--- src/rtl/spi_master_ctrl.sv ---
// SPI master (mode 0, MSB first, one byte per transfer) behind a 4-register
// byte-wide IO window. Software writes TXDATA, CTRL and CMD. It reads back RX,
// CTRL and status. A level interrupt is raised when a transfer completes.
module spi_master_ctrl #(
    parameter logic [7:0] BASE_ADDR = 8'h00
) (
    input  logic       clk_i,
    input  logic       reset_i,
    input  logic       io_wr_ni,
    input  logic [7:0] io_addr_i,
    input  logic [7:0] data_i,
    output logic [7:0] rd_data_o,
    output logic       irq_o,
    output logic       spi_clk,
    output logic       mosi,
    input  logic       miso,
    output logic [2:0] spi_addr
);

    typedef enum logic [2:0] {
        S_IDLE,
        S_SETUP,
        S_HIGH,
        S_LOW,
        S_HOLD
    } state_t;

    state_t     state;
    logic       wr_prev;
    logic [7:0] tx;
    logic [7:0] rx;
    logic [7:0] txsr;
    logic [7:0] rxsr;
    logic [2:0] dev;
    logic       irq_en;
    logic [3:0] div;
    logic [3:0] hp;
    logic [2:0] bc;
    logic       busy;
    logic       done;
    logic       ovr;

    logic       sel;
    logic       wr_acc;
    logic       wr_tx;
    logic       wr_ctrl;
    logic       wr_cmd;
    logic       cmd_clr;
    logic       cmd_start;
    logic       start_ok;
    logic       ovr_hit;
    logic       hp_end;

    // A held-low strobe counts once: only the high-to-low step is a write.
    assign sel       = (io_addr_i[7:2] == BASE_ADDR[7:2]);
    assign wr_acc    = ~io_wr_ni & wr_prev & sel;
    assign wr_tx     = wr_acc & (io_addr_i[1:0] == 2'd0);
    assign wr_ctrl   = wr_acc & (io_addr_i[1:0] == 2'd1);
    assign wr_cmd    = wr_acc & (io_addr_i[1:0] == 2'd2);
    assign cmd_clr   = wr_cmd & data_i[1];
    assign cmd_start = wr_cmd & data_i[0];
    assign start_ok  = cmd_start & ~busy & (dev != 3'd0);
    assign ovr_hit   = busy & (wr_tx | wr_ctrl | cmd_start);
    assign hp_end    = (hp == div);

    assign irq_o = done & irq_en;

    // Remember the previous strobe level for edge detection.
    always_ff @(posedge clk_i or negedge reset_i) begin
        if (!reset_i) begin
            wr_prev <= 1'b1;
        end else begin
            wr_prev <= io_wr_ni;
        end
    end

    // Software-visible configuration; frozen while a transfer is running.
    always_ff @(posedge clk_i or negedge reset_i) begin
        if (!reset_i) begin
            tx     <= 8'h00;
            dev    <= 3'd0;
            irq_en <= 1'b0;
            div    <= 4'd0;
        end else begin
            if (wr_tx && !busy) begin
                tx <= data_i;
            end
            if (wr_ctrl && !busy) begin
                div    <= data_i[7:4];
                irq_en <= data_i[3];
                dev    <= data_i[2:0];
            end
        end
    end

    // Transfer sequencer with flags and registered SPI pins.
    always_ff @(posedge clk_i or negedge reset_i) begin
        if (!reset_i) begin
            state    <= S_IDLE;
            hp       <= 4'd0;
            bc       <= 3'd0;
            txsr     <= 8'h00;
            rxsr     <= 8'h00;
            rx       <= 8'h00;
            busy     <= 1'b0;
            done     <= 1'b0;
            ovr      <= 1'b0;
            spi_clk  <= 1'b0;
            mosi     <= 1'b0;
            spi_addr <= 3'd0;
        end else begin
            // Clear is applied before a rejected start can flag an overrun.
            if (cmd_clr) begin
                done <= 1'b0;
                ovr  <= 1'b0;
            end
            if (ovr_hit) begin
                ovr <= 1'b1;
            end

            case (state)
                S_IDLE: begin
                    if (start_ok) begin
                        state    <= S_SETUP;
                        hp       <= 4'd0;
                        bc       <= 3'd0;
                        busy     <= 1'b1;
                        spi_addr <= dev;
                        txsr     <= tx;
                        mosi     <= tx[7];
                    end
                end

                S_SETUP: begin
                    if (hp_end) begin
                        state   <= S_HIGH;
                        hp      <= 4'd0;
                        spi_clk <= 1'b1;
                        rxsr    <= {rxsr[6:0], miso};
                    end else begin
                        hp <= hp + 4'd1;
                    end
                end

                S_HIGH: begin
                    if (hp_end) begin
                        hp      <= 4'd0;
                        spi_clk <= 1'b0;
                        if (bc == 3'd7) begin
                            // Last bit: mosi keeps its value through HOLD.
                            state <= S_HOLD;
                        end else begin
                            state <= S_LOW;
                            bc    <= bc + 3'd1;
                            txsr  <= {txsr[6:0], 1'b0};
                            mosi  <= txsr[6];
                        end
                    end else begin
                        hp <= hp + 4'd1;
                    end
                end

                S_LOW: begin
                    if (hp_end) begin
                        state   <= S_HIGH;
                        hp      <= 4'd0;
                        spi_clk <= 1'b1;
                        rxsr    <= {rxsr[6:0], miso};
                    end else begin
                        hp <= hp + 4'd1;
                    end
                end

                S_HOLD: begin
                    if (hp_end) begin
                        state    <= S_IDLE;
                        hp       <= 4'd0;
                        rx       <= rxsr;
                        done     <= 1'b1;
                        busy     <= 1'b0;
                        spi_addr <= 3'd0;
                        mosi     <= 1'b0;
                    end else begin
                        hp <= hp + 4'd1;
                    end
                end

                default: begin
                    state <= S_IDLE;
                end
            endcase
        end
    end

    // Read-back mux, selected by the low address bits only.
    always_comb begin
        rd_data_o = 8'h00;
        case (io_addr_i[1:0])
            2'd0:    rd_data_o = rx;
            2'd1:    rd_data_o = {div, irq_en, dev};
            2'd2:    rd_data_o = {5'b00000, ovr, done, busy};
            default: rd_data_o = 8'h00;
        endcase
    end

endmodule

--- config.mk ---
export PLATFORM = asap7
export DESIGN_NAME = spi_master_ctrl
export DESIGN_NICKNAME = d
export VERILOG_FILES = /design/src/rtl/spi_master_ctrl.sv
export SDC_FILE = /design/constraint.sdc
export NUM_CORES = 1
export LEC_CHECK = 0
export ABC_AREA = 1
export BUFFER_PORTS_ARGS = -buffer_cell BUFx4_ASAP7_75t_R
export CAP_MARGIN = 20
export CELL_PAD_IN_SITES_DETAIL_PLACEMENT = 2
export CELL_PAD_IN_SITES_GLOBAL_PLACEMENT = 2
export CORE_MARGIN = 1
export CORE_UTILIZATION = 30
export CORNER = TC
export DETAILED_ROUTE_END_ITERATION = 7
export PLACE_DENSITY_LB_ADDON = 0.1
export SYNTH_ARGS = -nofsm -noshare
export SYNTH_HDL_FRONTEND = slang
export SYNTH_SLANG_ARGS = --single-unit
--- constraint.sdc ---
# times in ps, capacitances in fF
create_clock -name clk_i -period 410 [get_ports clk_i]
set_input_delay 82 -clock clk_i [delete_from_list [all_inputs] [get_ports clk_i]]
set_output_delay 82 -clock clk_i [all_outputs]
set_load 5 [all_outputs]
--- asap7_excerpts/config.mk ---
# Some lines of asap7/config.mk
# A value set with ?= is a default, which the design's own settings replace.
export DONT_USE_CELLS          = *x1p*_ASAP7* *xp*_ASAP7*
export DONT_USE_CELLS          += SDF* ICG*
export IO_PLACER_H             ?= M4
export IO_PLACER_V             ?= M5
export MIN_ROUTING_LAYER       ?= M2
export MIN_CLK_ROUTING_LAYER   ?= M4
export MAX_ROUTING_LAYER       ?= M7
--- asap7_excerpts/tech.lef ---
# Some lines of asap7/lef/asap7_tech_1x_201209.lef
LAYER M2
  TYPE ROUTING ;
  DIRECTION HORIZONTAL ;
  WIDTH 0.018 ;
  PITCH 0.045 0.036 ;
END M2
LAYER M3
  TYPE ROUTING ;
  DIRECTION VERTICAL ;
  PITCH 0.036 ;
  WIDTH 0.018 ;
END M3
LAYER M4
  TYPE ROUTING ;
  DIRECTION HORIZONTAL ;
  PITCH 0.048 ;
  WIDTH 0.024 ;
END M4
LAYER M5
  TYPE ROUTING ;
  DIRECTION VERTICAL ;
  PITCH 0.048 ;
  WIDTH 0.024 ;
END M5
LAYER M6
  TYPE ROUTING ;
  DIRECTION HORIZONTAL ;
  PITCH 0.064 ;
  WIDTH 0.032 ;
END M6
LAYER M7
  TYPE ROUTING ;
  DIRECTION VERTICAL ;
  PITCH 0.064 ;
  WIDTH 0.032 ;
  TYPE ROUTING ;
  DIRECTION VERTICAL ;
END M7
# Some lines of asap7/lef/asap7sc7p5t_28_R_1x_220121a.lef
SITE asap7sc7p5t
  CLASS CORE ;
  SIZE 0.054 BY 0.270 ;
END asap7sc7p5t
--- asap7_excerpts/setRC.tcl ---
# Some lines of asap7/setRC.tcl
# Resistance in kohm and capacitance in fF, per um of wire. Final timing uses extracted values instead.
set_layer_rc -layer M2 -resistance 4.62311E-02 -capacitance 1.84542E-01
set_layer_rc -layer M3 -resistance 3.63251E-02 -capacitance 1.53955E-01
set_layer_rc -layer M4 -resistance 2.03083E-02 -capacitance 1.89434E-01
set_layer_rc -layer M5 -resistance 1.93005E-02 -capacitance 1.71593E-01
set_layer_rc -layer M6 -resistance 1.18619E-02 -capacitance 1.76146E-01
set_layer_rc -layer M7 -resistance 1.25311E-02 -capacitance 1.47030E-01
set_wire_rc -signal -resistance 3.23151E-02 -capacitance 1.73323E-01
set_wire_rc -clock -resistance 5.13971E-02 -capacitance 1.44549E-01
--- asap7_excerpts/cells.lib ---
/* Excerpt of the cell library that the flow read, with its values unchanged. It holds, for a
   selection of cell families, the type with the most total area after synthesis of the first run.
   It also covers part of the worst setup path after layout of the first run. Delay tables are given
   for some arcs of that path, cut to the rows and columns near its slews and loads. Where several
   tables fit an arc's edges, the slowest sets its delay; tables that set no delay on this path are
   left out. Units and nominal conditions, the same in each file, are given once. Everything else is
   left out. */
/* asap7/lib/NLDM/asap7sc7p5t_AO_RVT_TT_nldm_211120.lib.gz */
library (asap7sc7p5t_AO_RVT_TT_nldm_211120) {
  delay_model : table_lookup;
  capacitive_load_unit (1,ff);
  leakage_power_unit : "1pW";
  time_unit : "1ps";
  voltage_unit : "1V";
  input_threshold_pct_fall : 50;
  input_threshold_pct_rise : 50;
  nom_temperature : 25;
  nom_voltage : 0.7;
  output_threshold_pct_fall : 50;
  output_threshold_pct_rise : 50;
  slew_lower_threshold_pct_fall : 10;
  slew_lower_threshold_pct_rise : 10;
  slew_upper_threshold_pct_fall : 90;
  slew_upper_threshold_pct_rise : 90;
  operating_conditions (PVT_0P7V_25C) {
    process : 1;
    temperature : 25;
    voltage : 0.7;
  }
  lu_table_template (delay_template_7x7_x1) {
    variable_1 : input_net_transition;
    variable_2 : total_output_net_capacitance;
  }
  cell (AO21x1_ASAP7_75t_R) {
    area : 0.08748;
    leakage_power () {
      value : 121.333;
    }
    pin (Y) {
      direction : output;
      function : "(A1 * A2) + (B)";
      timing () {
        related_pin : "B";
        timing_sense : positive_unate;
        timing_type : combinational;
        when : "(!A1 * A2)";
        cell_fall (delay_template_7x7_x1) {
          index_1 ("10, 20, 40");
          index_2 ("0.72, 1.44, 2.88");
          values ( \
            "22.0584, 25.1099, 30.3734", \
            "24.6174, 27.6486, 32.9208", \
            "28.9417, 32.0751, 37.433" \
          );
        }
      }
    }
    pin (A1) {
      direction : input;
      capacitance : 0.556025;
    }
    pin (A2) {
      direction : input;
      capacitance : 0.57002;
    }
    pin (B) {
      direction : input;
      capacitance : 0.570737;
    }
  }
  cell (AO22x1_ASAP7_75t_R) {
    area : 0.13122;
    pin (Y) {
      direction : output;
      function : "(A1 * A2) + (B1 * B2)";
      timing () {
        related_pin : "B2";
        timing_sense : positive_unate;
        timing_type : combinational;
        when : "(!A1 * A2 * B1)";
        cell_fall (delay_template_7x7_x1) {
          index_1 ("10, 20, 40, 80");
          index_2 ("0.72, 1.44");
          values ( \
            "25.3277, 28.6138", \
            "28.4966, 31.7846", \
            "34.4244, 37.735", \
            "43.1223, 46.6013" \
          );
        }
      }
    }
    pin (A1) {
      direction : input;
      capacitance : 0.373286;
    }
    pin (A2) {
      direction : input;
      capacitance : 0.408576;
    }
    pin (B1) {
      direction : input;
      capacitance : 0.396932;
    }
    pin (B2) {
      direction : input;
      capacitance : 0.423442;
    }
  }
}
/* asap7/lib/NLDM/asap7sc7p5t_INVBUF_RVT_TT_nldm_220122.lib.gz */
library (asap7sc7p5t_INVBUF_RVT_TT_nldm_211120) {
  lu_table_template (delay_template_7x7_x1) {
    variable_1 : input_net_transition;
    variable_2 : total_output_net_capacitance;
  }
  cell (BUFx4_ASAP7_75t_R) {
    area : 0.10206;
    pin (Y) {
      direction : output;
      function : "A";
      timing () {
        related_pin : "A";
        timing_sense : positive_unate;
        timing_type : combinational;
        cell_fall (delay_template_7x7_x1) {
          index_1 ("10, 20");
          index_2 ("2.88, 5.76, 11.52");
          values ( \
            "27.8941, 31.5193, 37.4587", \
            "31.4725, 35.1102, 41.0524" \
          );
        }
      }
    }
    pin (A) {
      direction : input;
      capacitance : 0.538751;
    }
  }
  cell (INVx1_ASAP7_75t_R) {
    area : 0.04374;
    pin (Y) {
      direction : output;
      function : "!A";
      timing () {
        related_pin : "A";
        timing_sense : negative_unate;
        timing_type : combinational;
        cell_fall (delay_template_7x7_x1) {
          index_1 ("40, 80");
          index_2 ("0.72, 1.44, 2.88, 5.76");
          values ( \
            "13.269, 17.8226, 24.5832, 35.049", \
            "17.3575, 23.7179, 33.1966, 47.1425" \
          );
        }
      }
    }
    pin (A) {
      direction : input;
      capacitance : 0.619928;
    }
  }
}
/* asap7/lib/NLDM/asap7sc7p5t_OA_RVT_TT_nldm_211120.lib.gz */
library (asap7sc7p5t_OA_RVT_TT_nldm_211120) {
  cell (OAI21x1_ASAP7_75t_R) {
    area : 0.11664;
    leakage_power () {
      value : 140.085;
    }
    pin (Y) {
      direction : output;
      function : "(!A1 * !A2) + (!B)";
    }
    pin (A1) {
      direction : input;
      capacitance : 1.1124;
    }
    pin (A2) {
      direction : input;
      capacitance : 0.952497;
    }
    pin (B) {
      direction : input;
      capacitance : 1.25069;
    }
  }
}
/* asap7/lib/NLDM/asap7sc7p5t_SEQ_RVT_TT_nldm_220123.lib */
library (asap7sc7p5t_SEQ_RVT_TT_nldm_220123) {
  lu_table_template (delay_template_7x7) {
    variable_1 : input_net_transition;
    variable_2 : total_output_net_capacitance;
  }
  cell (DFFASRHQNx1_ASAP7_75t_R) {
    area : 0.37908;
    leakage_power () {
      value : 288.555;
    }
    pin (QN) {
      direction : output;
      function : "IQN";
      timing () {
        related_pin : "CLK";
        timing_sense : non_unate;
        timing_type : rising_edge;
        cell_rise (delay_template_7x7) {
          index_1 ("20, 40");
          index_2 ("2.88, 5.76");
          values ( \
            "70.0939, 84.197", \
            "75.668, 89.7751" \
          );
        }
      }
    }
    pin (CLK) {
      direction : input;
      capacitance : 0.462899;
    }
    pin (D) {
      direction : input;
      capacitance : 0.561679;
    }
    pin (RESETN) {
      direction : input;
      capacitance : 0.73979;
    }
    pin (SETN) {
      direction : input;
      capacitance : 1.07945;
    }
    ff (IQN,IQNN) {
      clear : "!SETN";
      clocked_on : "CLK";
      next_state : "!D";
      preset : "!RESETN";
    }
  }
}
/* asap7/lib/NLDM/asap7sc7p5t_SIMPLE_RVT_TT_nldm_211120.lib.gz */
library (asap7sc7p5t_SIMPLE_RVT_TT_nldm_211120) {
  cell (NOR2x1_ASAP7_75t_R) {
    area : 0.08748;
    leakage_power () {
      value : 82.0628;
    }
    pin (Y) {
      direction : output;
      function : "(!A * !B)";
    }
    pin (A) {
      direction : input;
      capacitance : 1.00136;
    }
    pin (B) {
      direction : input;
      capacitance : 1.01718;
    }
  }
}
Cells and area after synthesis of the first run, for the excerpt's cell types

Instances and area:

| cell             | number | area (µm²) |
|---|---|---|
| DFFASRHQNx1      | 58     | 21.987 |
| AO21x1           | 53     | 4.636 |
| NOR2x1           | 49     | 4.287 |
| OAI21x1          | 22     | 2.566 |
| INVx1            | 48     | 2.100 |
| AO22x1           | 9      | 1.181 |
| other types (21) | 85     | 9.142 |
| total            | 324    | 45.898 |

Cell delays on the worst setup path of the routed design of the first run

Loads are pin plus wire capacitance. Wire resistance can move a delay away from a plain table lookup.

Path kind: reg-to-output
Launch clock arrival: 61.9 ps

Arc by arc:

| cell        | arc       | edge in and out | wire delay to the input (ps) | slew at the input (ps) | load (fF) | cell delay (ps) |
|---|---|---|---|---|---|---|
| DFFASRHQNx1 | CLK -> QN | rise -> rise    | 0.0                          | 20.4                   | 3.78      | 74.4 |
| INVx1       | A -> Y    | rise -> fall    | 0.5                          | 48.2                   | 2.68      | 25.1 |
| AO22x1      | B2 -> Y   | fall -> fall    | 0.1                          | 29.4                   | 0.91      | 32.1 |
| AO21x1      | B -> Y    | fall -> fall    | 0.1                          | 13.1                   | 0.85      | 23.4 |
| BUFx4       | A -> Y    | fall -> fall    | 0.1                          | 10.9                   | 5.15      | 30.9 |

Arrival: 249.1 ps
Required time: 328.0 ps
Slack: 78.9 ps

==> results of run 1 <==
[placed cells by master (no fill, tap or decap)]
| cell type | count |
|---|---|
| AOI21x1 | 5 |
| BUFx2 | 1 |
| INVx1 | 48 |
| BUFx10 | 3 |
| OAI21x1 | 22 |
| DFFASRHQNx1 | 58 |
| AO22x1 | 9 |
| NAND2x2 | 2 |
| XOR2x2 | 5 |
| OA21x2 | 4 |
| INVx3 | 1 |
| OR2x2 | 1 |
| XNOR2x2 | 2 |
| NOR3x1 | 1 |
| BUFx3 | 1 |
| AND3x1 | 6 |
| AO21x2 | 1 |
| AO21x1 | 53 |
| BUFx4 | 42 |
| TIEHIx1 | 58 |
| NAND2x1 | 21 |
| NOR2x1 | 49 |
| NOR2x2 | 2 |
| AND2x2 | 9 |
| NAND3x1 | 6 |
| OR3x1 | 6 |
| BUFx8 | 2 |
[cell type report]
cell class                      count  area [sq um]  share of cell area
Tie cell                           58         2.537             0.04606
Sequential cell                    58         21.99              0.3992
Multi-Input combinational cell    204         20.35              0.3695
Timing Repair Buffer               34         3.455             0.06273
Inverter                           49         2.172             0.03944
Tap cell                           90         2.624             0.04764
Clock buffer                       15         1.954             0.03547
[critical path: cells and delay by family, from the launching register on]
| family | cells | cell delay, ps |
|---|---|---|
| flip-flops | 1 | 74 |
| AO/OA/AOI/OAI | 2 | 55 |
| buffers and inverters | 2 | 56 |
[stage by stage]
step                      cells  cell area, sq um  total power, uW  setup slack (ps)
after CTS                   508             55.08            586.9             74.26
after detailed placement    493             53.13            437.8             58.59
final                       508             55.08            579.8             78.91
after floorplan             381             48.39            411.9             121.0
after global placement      493             53.13            436.4             64.21
after global routing        508             55.08            605.4             68.14
[cells in the mapped netlist, types with 2 or more instances]
master	n	area share
XOR2x2	5	0.017
NAND3x1	6	0.021
AND2x2	9	0.017
OAI21x1	22	0.056
INVx1	48	0.046
NAND2x1	21	0.040
AND3x1	6	0.011
XNOR2x2	2	0.0070
AOI21x1	5	0.013
NAND2x2	2	0.0064
OR3x1	6	0.011
BUFx6f	3	0.0095
OA21x2	4	0.0089
AO21x1	53	0.10
BUFx2	6	0.0095
NOR2x2	2	0.0064
NOR2x1	49	0.093
DFFASRHQNx1	58	0.48
AO22x1	9	0.026
[worst min path at each step]
stage               slack [ps]      end  cells after the start  startpoint
global route                22  wr_prev                      1    io_wr_ni
floorplan                   55  wr_prev                      0     reset_i
CTS                         24  wr_prev                      1    io_wr_ni
finish                      27  wr_prev                      1    io_wr_ni
global placement            65    hp[3]                      1       hp[3]
detailed placement          66    hp[3]                      1       hp[3]
[registers in the layout, summed over array words and instances, names as in the netlist, 3 cells and up]
signal	cells
state	3
txsr	7
hp	4
rx	8
rxsr	8
div	4
bc	3
spi_addr	3
dev	3
tx	8
[layer usage]
metal	vias to the layer above	GRT usage	wire, um
M3	77	0.1202	462
M4	33	0.02037	39
M5	0	0.02321	31
M6	0	0	0
M2	1741	0.1371	433
M1	1156	-	-
M7	-	0	0
[logic make-up after synthesis]
kind of cell | count (synthesis) | share of synthesized area
AND/OR/NAND/NOR | 103 | 0.2125
XOR/XNOR | 7 | 0.02446
other | 1 | 0.0009530
AO/OA/AOI/OAI | 94 | 0.2065
flip-flops | 58 | 0.4790
buffers and inverters | 61 | 0.07656
[report_power, final]
part | switching (uW) | internal [uW] | leakage (uW) | total, uW
logic | 133 | 101 | 0.0262 | 233
registers | 25.3 | 172 | 0.00980 | 197
clock network | 60.6 | 88.2 | 0.00254 | 149
total | 219 | 361 | 0.0386 | 580
==> results.toml, run 1 <==
[timing]
fin_crit_ps = 331.1
hold_viol_final = 0
maxSlewViolCount = 0
slew_headroom = 0.5051
fin_skew_ps = 4.065
tns_ps = 0
rsz0062_at_grt = "no"
setup_viol = 0
tightest_slew_ps = 158.4
fmax_mhz = 3020
fin_hold_ws_ps = 27.09
fin_crit_sh = 0.8075

[critical_path]
crit_path_start_kind = "flip-flop"
crit_end = "rd_data_o[1]"
slowest_delay_ps = 74
crit_start = "dev[1]"
ff2ff_setup_slack_ps = 83
r2r_cells = 7
cp_slowest_cell = "DFFASRHQNx1"
cp.required_ps = 328
crit_fanout = 3
endpoint_kind = "output port"
r2r-start = "hp[0]"
timing.rr.end = "bc[0]"
crit_path_cell_trace = "INVx1 > AO22x1 > AO21x1 > BUFx4"
critical_path_class = "reg2out"
cp.arrival_ps = 249

[route]
initialDrtViolationCount = 25
avgRoutedWirePerCell_um = 1.902
drt-vias-per-instance = 5.919
wirelength_um = 966
vias = 3007
firstDrtPassIters = 2
drc = 0
postRouteAntennaNets = 0

[clock_network]
post-cts-setup-buffers = 0
cts_sinks = 58
cts-root-buf = "BUFx4"
htree_levels = 3
clk_latency_ps = 62
clkTransAtPathRegs_ps = 20
postCtsResizedCells = 0
cts_tree = "done"
cts_made_buffers = 9
cts.path.max_buffers = 2
hold_buffers = 0

[synthesis]
synthArstFlopShare = 1.000
syn_area_per_cell_sq_um = 0.1417
ys_seq_area_frac = 0.4790
synth-seq-cells = 58
synth_ff_type = "DFFASRHQNx1"
syn_inst = 324
netlist_area_sq_um = 45.90
yosysUniqueCellTypes = 27
ys_warn_count = 1

[pwr]
ir_worst_vdd_mv = 1.929
cellLeakagePower_uw = 0.03858
power_density_nw_per_um2 = 10530

[global_routing]
first_global_vias = 3062
grt_pass1_wl_um = 1574
grt_max_degree = 59
grtUsageTotal = 0.06147
globalRouteOverflowTotal = 0

[die]
std_cell_rows = 45
initial_core_util = 0.3068
die_area_sq_um = 206.5
die_w_um = 14.37
num_io_pins = 34
core_sq_um = 149.6
dieHeight_um = 14.37

[flow_run]
maxCapViolations = 0

[cells_and_area]
drive_gt1_frac = 0.1818
n_fill_cell = 879
area_growth_pct = 20.01
fin_util = 0.3682
antenna_cells = 0
layout.nets = 434

[place]
place_congestion = 0.5508
io_buffers = 33
dpl.hpwl_um = 709

[min_path]
worstHoldPathType = "in2reg"

[outcome]
status = "finished, final reports clean"
No activity file was read; power rests on OpenSTA's default activity.
==> run 2, diff against run 1 <==
Settings changed: ABC_AREA 1 to 0.
Clock period 410 ps to 308 ps, I/O delays scaled along.
==> run 2 against run 1 <==
  * Utilization is 0.90 points higher
  * Sequential share of layout area is 0.78 points lower
  * Sequential power is 56% higher
  * Die area is 0.72% lower
  * Sequential cell count stayed put
  * Largest power group is now sequential cells
==> results.toml, run 2 <==
[synthesis]
ys_seq_area_frac = 0.4830
syn_inst = 303
ys_warn_count = 1
synthArstFlopShare = 1.000
synth_largest_area_cell = "DFFASRHQNx1"
ys_top_cells_by_count = "DFFASRHQNx1, NAND2x1, INVx1, AND2x2, OA21x2"
yosysMostFrequentCell = "DFFASRHQNx1"
yosys-top-cells-area = "DFFASRHQNx1, NAND2x1, AND2x2"
synth_ff_type = "DFFASRHQNx1"
netlist_area_sq_um = 45.52
synth-seq-cells = 58
yosysUniqueCellTypes = 34
synth_top_area_frac = 0.4830
syn_area_per_cell_sq_um = 0.1502

[place]
dp_slack_ps = -7.099
io_buffers = 33
place_congestion = 0.5272
dpl.hpwl_um = 784.4

[clock_network]
htree_levels = 3
clk_latency_ps = 63
clkTransAtPathRegs_ps = 23
cts_sinks = 58
cts-root-buf = "BUFx4"
cts_made_buffers = 9
cts.path.max_buffers = 2
postCtsResizedCells = 0
cts_tree = "done"

[critical_path]
cp.arrival_ps = 344
crit_fanout = 10
crit_path_start_kind = "flip-flop"
slowest_delay_ps = 83
critical_path_class = "reg2reg"
cp.required_ps = 353
cp_top_family = "flip-flops"
endpoint_kind = "flip-flop"
crit_buf_inv = 1
cp_slowest_cell = "DFFASRHQNx1"
crit_path_cell_trace = "XOR2x2 > OR4x2 > OA22x2 > BUFx6f > AOI211x1 > AO21x1"

[route]
vias = 3156
drt-vias-per-instance = 6.262
postRouteAntennaNets = 0
firstDrtPassIters = 3
initialDrtViolationCount = 46
avgRoutedWirePerCell_um = 2.038
drc = 0
wirelength_um = 1027

[cells_and_area]
layout.nets = 429
fin_util = 0.3772
area_growth_pct = 23.41
mostFrequentLayoutCells = "DFFASRHQNx1, TIEHIx1, BUFx4"
multi_input_area_sq_um = 20.37
antenna_cells = 0
reg.largest.list = "rx (8), rxsr (8), tx (8)"
drive_gt1_frac = 0.3333
register_area_sq_um = 21.99
n_fill_cell = 886

[flow_run]
maxCapViolations = 0

[global_routing]
grt_pass1_wl_um = 1638
globalRouteOverflowTotal = 0
first_global_vias = 3137
grtUsageTotal = 0.06431
grt_max_degree = 47

[die]
dieHeight_um = 14.32
core_sq_um = 148.9
num_io_pins = 34
die_area_sq_um = 205.0
die_w_um = 14.32
initial_core_util = 0.3056
std_cell_rows = 45

[pwr]
ir_worst_vdd_mv = 2.526
power_uw = 743.6
cellLeakagePower_uw = 0.04445
power_density_nw_per_um2 = 13240

[outcome]
status = "finished, final reports clean"

[timing]
setup_viol = 0
fin_crit_sh = 0.9716
fin_hold_ws_ps = 6.595
tightest_slew_ps = 115.4
hold_viol_final = 0
rsz0062_at_grt = "no"
slew_headroom = 0.6395
maxSlewViolCount = 0
fin_skew_ps = 4.187
fin_crit_ps = 299.2
fmax_mhz = 3342
fin_ws_ps = 8.756

[min_path]
worstHoldPathType = "in2reg"
==> run 2: changes by cell type in the layout (fill, tap and decap cells not counted), moves of 6 or more <==
cell      previous run  this run
NOR2x1              49         5
AO21x1              53        17
BUFx3                1        22
INVx1               48        27
AND2x2               9        26
OA21x2               4        20
AOI21x1              5        18
OAI21x1             22        12
OR3x1                6        15
AND3x1               6        14
AO22x1               9         1
NAND2x1             21        29
AOI211x1             0         6
==> run 2: timing repair <==
action,CTS,global route
setup buffers,1,3
gates cloned,0,0
hold buffers,0,0
endpoints found under the setup margin,1,4
==> run 2: cells by family after synthesis <==
kind of cell / after synthesis / synth area share
compound gates: 84 / 0.2085
simple gates: 105 / 0.2108
xor+xnor: 8 / 0.02819
other cells: 1 / 0.0009609
flops: 58 / 0.4830
buf+inv: 47 / 0.06855
==> run 2: path summary, 6_finish.rpt <==
check	from	endpoint	slack [ps]	cells after the start
worst max-delay path	div[0]	txsr[3]	9	6
worst min-delay path	io_wr_ni	wr_prev	7	1
worst max register to register	div[0]	txsr[3]	9	6
worst min register to register	ovr	ovr	56	1
max in group asynchronous	reset_i	txsr[0]	208	2
min in group asynchronous	reset_i	dev[0]	18	1
==> run 2: layout make-up <==
class,instances,share of cell area
Timing Repair Buffer,58,0.1020
Clock buffer,11,0.02362
Sequential cell,58,0.3914
Inverter,27,0.02102
Multi-Input combinational cell,197,0.3626
Clock inverter,5,0.007527
Tie cell,58,0.04516
Tap cell,90,0.04672
==> run 2: stage by stage <==
stage	instances	TNS [ps]	cell area, sq um
finish	504	0	56.18
global route	504	0	56.18
CTS	501	0	55.91
detailed placement	484	-27.74	54.08
global placement	484	-7.429	54.08
floorplan	360	0	48.01
==> run 2: where the power goes <==
part           internal, uW  total (uW)  switching (uW)  leakage (uW)
Clock                  87.1         181            93.7       0.00217
Sequential              257         307            50.5        0.0103
Combinational           128         256             127        0.0320
==> run 2: worst register-to-register path, stage by stage, from the launching register on <==
cell,delay [ps]
DFFASRHQNx1,83
XOR2x2,41
OR4x2,53
OA22x2,40
BUFx6f,26
AOI211x1,18
AO21x1,19
==> run 2: layer usage <==
metal / wire, um / vias to the layer above / GRT usage
M2: 443 / 1835 / 0.1480
M5: 31 / 0 / 0.02332
M4: 51 / 32 / 0.01950
M1: - / 1179 / -
M7: 0 / - / 0
M3: 501 / 110 / 0.1238
M6: 0 / 0 / 0
==> run 3, diff against run 2 <==
Clock period 308 ps to 350 ps, I/O delays scaled along.
==> run 3 against run 2 <==
  * Die area stayed put
  * Cell count shrank 3.0%
  * Setup slack improved by 26 ps
  * Utilization fell by 0.91 points
  * Maximum frequency down 5.1%
  * Non-clock buffer count decreased by 15
  * Critical path depth shrank 1
  * Routed wire length shrank 0.97%
  * Via count down 4.7%
  * Sequential share of layout area increased by 0.97 points
  * Largest power group unchanged
==> results.toml, run 3 (synthesis gave the netlist of run 2 again) <==
[timing]
tns_ps = 0
hold_viol_final = 0
rsz0062_at_grt = "no"
fin_crit_ps = 315.2
slew_headroom = 0.5223
fmax_mhz = 3173
setup_viol = 0
maxSlewViolCount = 0
fin_crit_sh = 0.9005
tightest_slew_ps = 152.9
fin_skew_ps = 3.872

[global_routing]
grt_pass1_wl_um = 1599
grtUsageTotal = 0.06319
grt_max_degree = 59
globalRouteOverflowTotal = 0
first_global_vias = 3006

[cells_and_area]
layout.nets = 414
area_growth_pct = 20.43
reg.largest.list = "rx (8), rxsr (8), tx (8)"
drive_gt1_frac = 0.3083
mostFrequentLayoutCells = "DFFASRHQNx1, TIEHIx1, BUFx4"
fin_util = 0.3681
antenna_cells = 0

[critical_path]
crit_path_cell_trace = "XOR2x2 > OR4x2 > OA22x2 > AO21x1 > AO32x1"
crit_path_start_kind = "flip-flop"
cp_slowest_cell = "DFFASRHQNx1"
worstSetupPathDepth = 5
cp.arrival_ps = 371
slowest_delay_ps = 85
crit_buf_inv = 0
ff2ff_setup_slack_ps = 35
critical_path_class = "reg2reg"
r2r-start = "div[0]"
crit_end = "bc[1]"
r2r_cells = 5
cp.required_ps = 406
crit_fanout = 16
cp_top_family = "compound AO/OA/AOI/OAI gates"
crit_start = "div[0]"
endpoint_kind = "flip-flop"
timing.rr.end = "bc[1]"

[flow_run]
maxCapViolations = 0

[route]
wirelength_um = 1017
initialDrtViolationCount = 49
wl_m4_um = 31
wl_m3_um = 499
firstDrtPassIters = 3
m2Wirelength_um = 452
vias = 3009
avgRoutedWirePerCell_um = 2.080
drc = 0
postRouteAntennaNets = 0
drt-vias-per-instance = 6.153
routed.top_layer = "M5"

[pwr]
p_sw_uw = 230.5
internal_power_uw = 421.1
p_clk_frac = 0.255
cellLeakagePower_uw = 0.04144
ir_worst_vdd_mv = 2.086
sw_frac_of_total = 0.3537
power_density_nw_per_um2 = 11890
p_comb_frac = 0.331
pwr-share-seq = 0.414

[outcome]
status = "finished, final reports clean"

[clock_network]
cts_tree = "done"
cts-root-buf = "BUFx4"
hold_buffers = 0
cts.path.max_buffers = 2
htree_levels = 3
cts_made_buffers = 9
clk_latency_ps = 62
cts_sinks = 58
clkTransAtPathRegs_ps = 21
post-cts-setup-buffers = 0
postCtsResizedCells = 0

[die]
num_io_pins = 34
std_cell_rows = 45
die_w_um = 14.32
die_area_sq_um = 205.0
core_sq_um = 148.9
initial_core_util = 0.3056
dieHeight_um = 14.32

[min_path]
min_from = "io_wr_ni"
hold_depth = 1
worstHoldPathType = "in2reg"

[place]
dpl.hpwl_um = 756.5
io_buffers = 33
place_congestion = 0.5310
==> run 3: routing by layer <==
layer | vias up | global-route usage
M1 | 1149 | -
M2 | 1767 | 0.1432
M3 | 58 | 0.1228
M4 | 35 | 0.01874
M5 | 0 | 0.02431
M6 | 0 | 0
M7 | - | 0
==> run 3: how the worst min path moves through the flow <==
stage | to | slack [ps]
after global routing | wr_prev | 9
after floorplan | wr_prev | 43
after CTS | wr_prev | 12
after detailed placement | ovr | 57
after global placement | ovr | 56
final | wr_prev | 15
==> run 3: per-stage QoR <==
| step | cell area, sq um | power, uW | hold WS, ps | instances | setup WS [ps] |
|---|---|---|---|---|---|
| after floorplan | 48.01 | 457.9 | 43.33 | 360 | 38.86 |
| after global routing | 54.82 | 678.4 | 9.289 | 489 | 27.62 |
| final | 54.82 | 651.7 | 14.94 | 489 | 34.84 |
| after CTS | 54.82 | 658.0 | 12.26 | 489 | 33.77 |
| after detailed placement | 52.94 | 492.2 | 57.34 | 473 | 21.51 |
| after global placement | 52.94 | 489.1 | 56.15 | 473 | 25.04 |
==> run 3: worst register-to-register path: cells and delay by family (launching register included) <==
family,cells,stage delay (ps)
and+or+nand+nor,1,59
DFF,1,85
xor gates and xnor gates,1,42
AOI/OAI and AO/OA,3,122
==> run 3: power by group through the flow <==
stage / Combinational, uW / Clock [uW] / Sequential, uW
detailed placement: 216 / 0 / 276
floorplan: 194 / 0 / 264
global route: 227 / 177 / 274
CTS: 218 / 170 / 271
finish: 216 / 166 / 270
global placement: 214 / 0 / 275
==> run 3: cell type report <==
class / count / area, sq um
Fill cell: 846 / 94.11
Clock buffer: 13 / 1.648
Timing Repair Buffer: 43 / 4.243
Clock inverter: 3 / 0.2333
Sequential cell: 58 / 21.99
Tie cell: 58 / 2.537
Tap cell: 90 / 2.624
Inverter: 27 / 1.181
Multi-Input combinational cell: 197 / 20.37
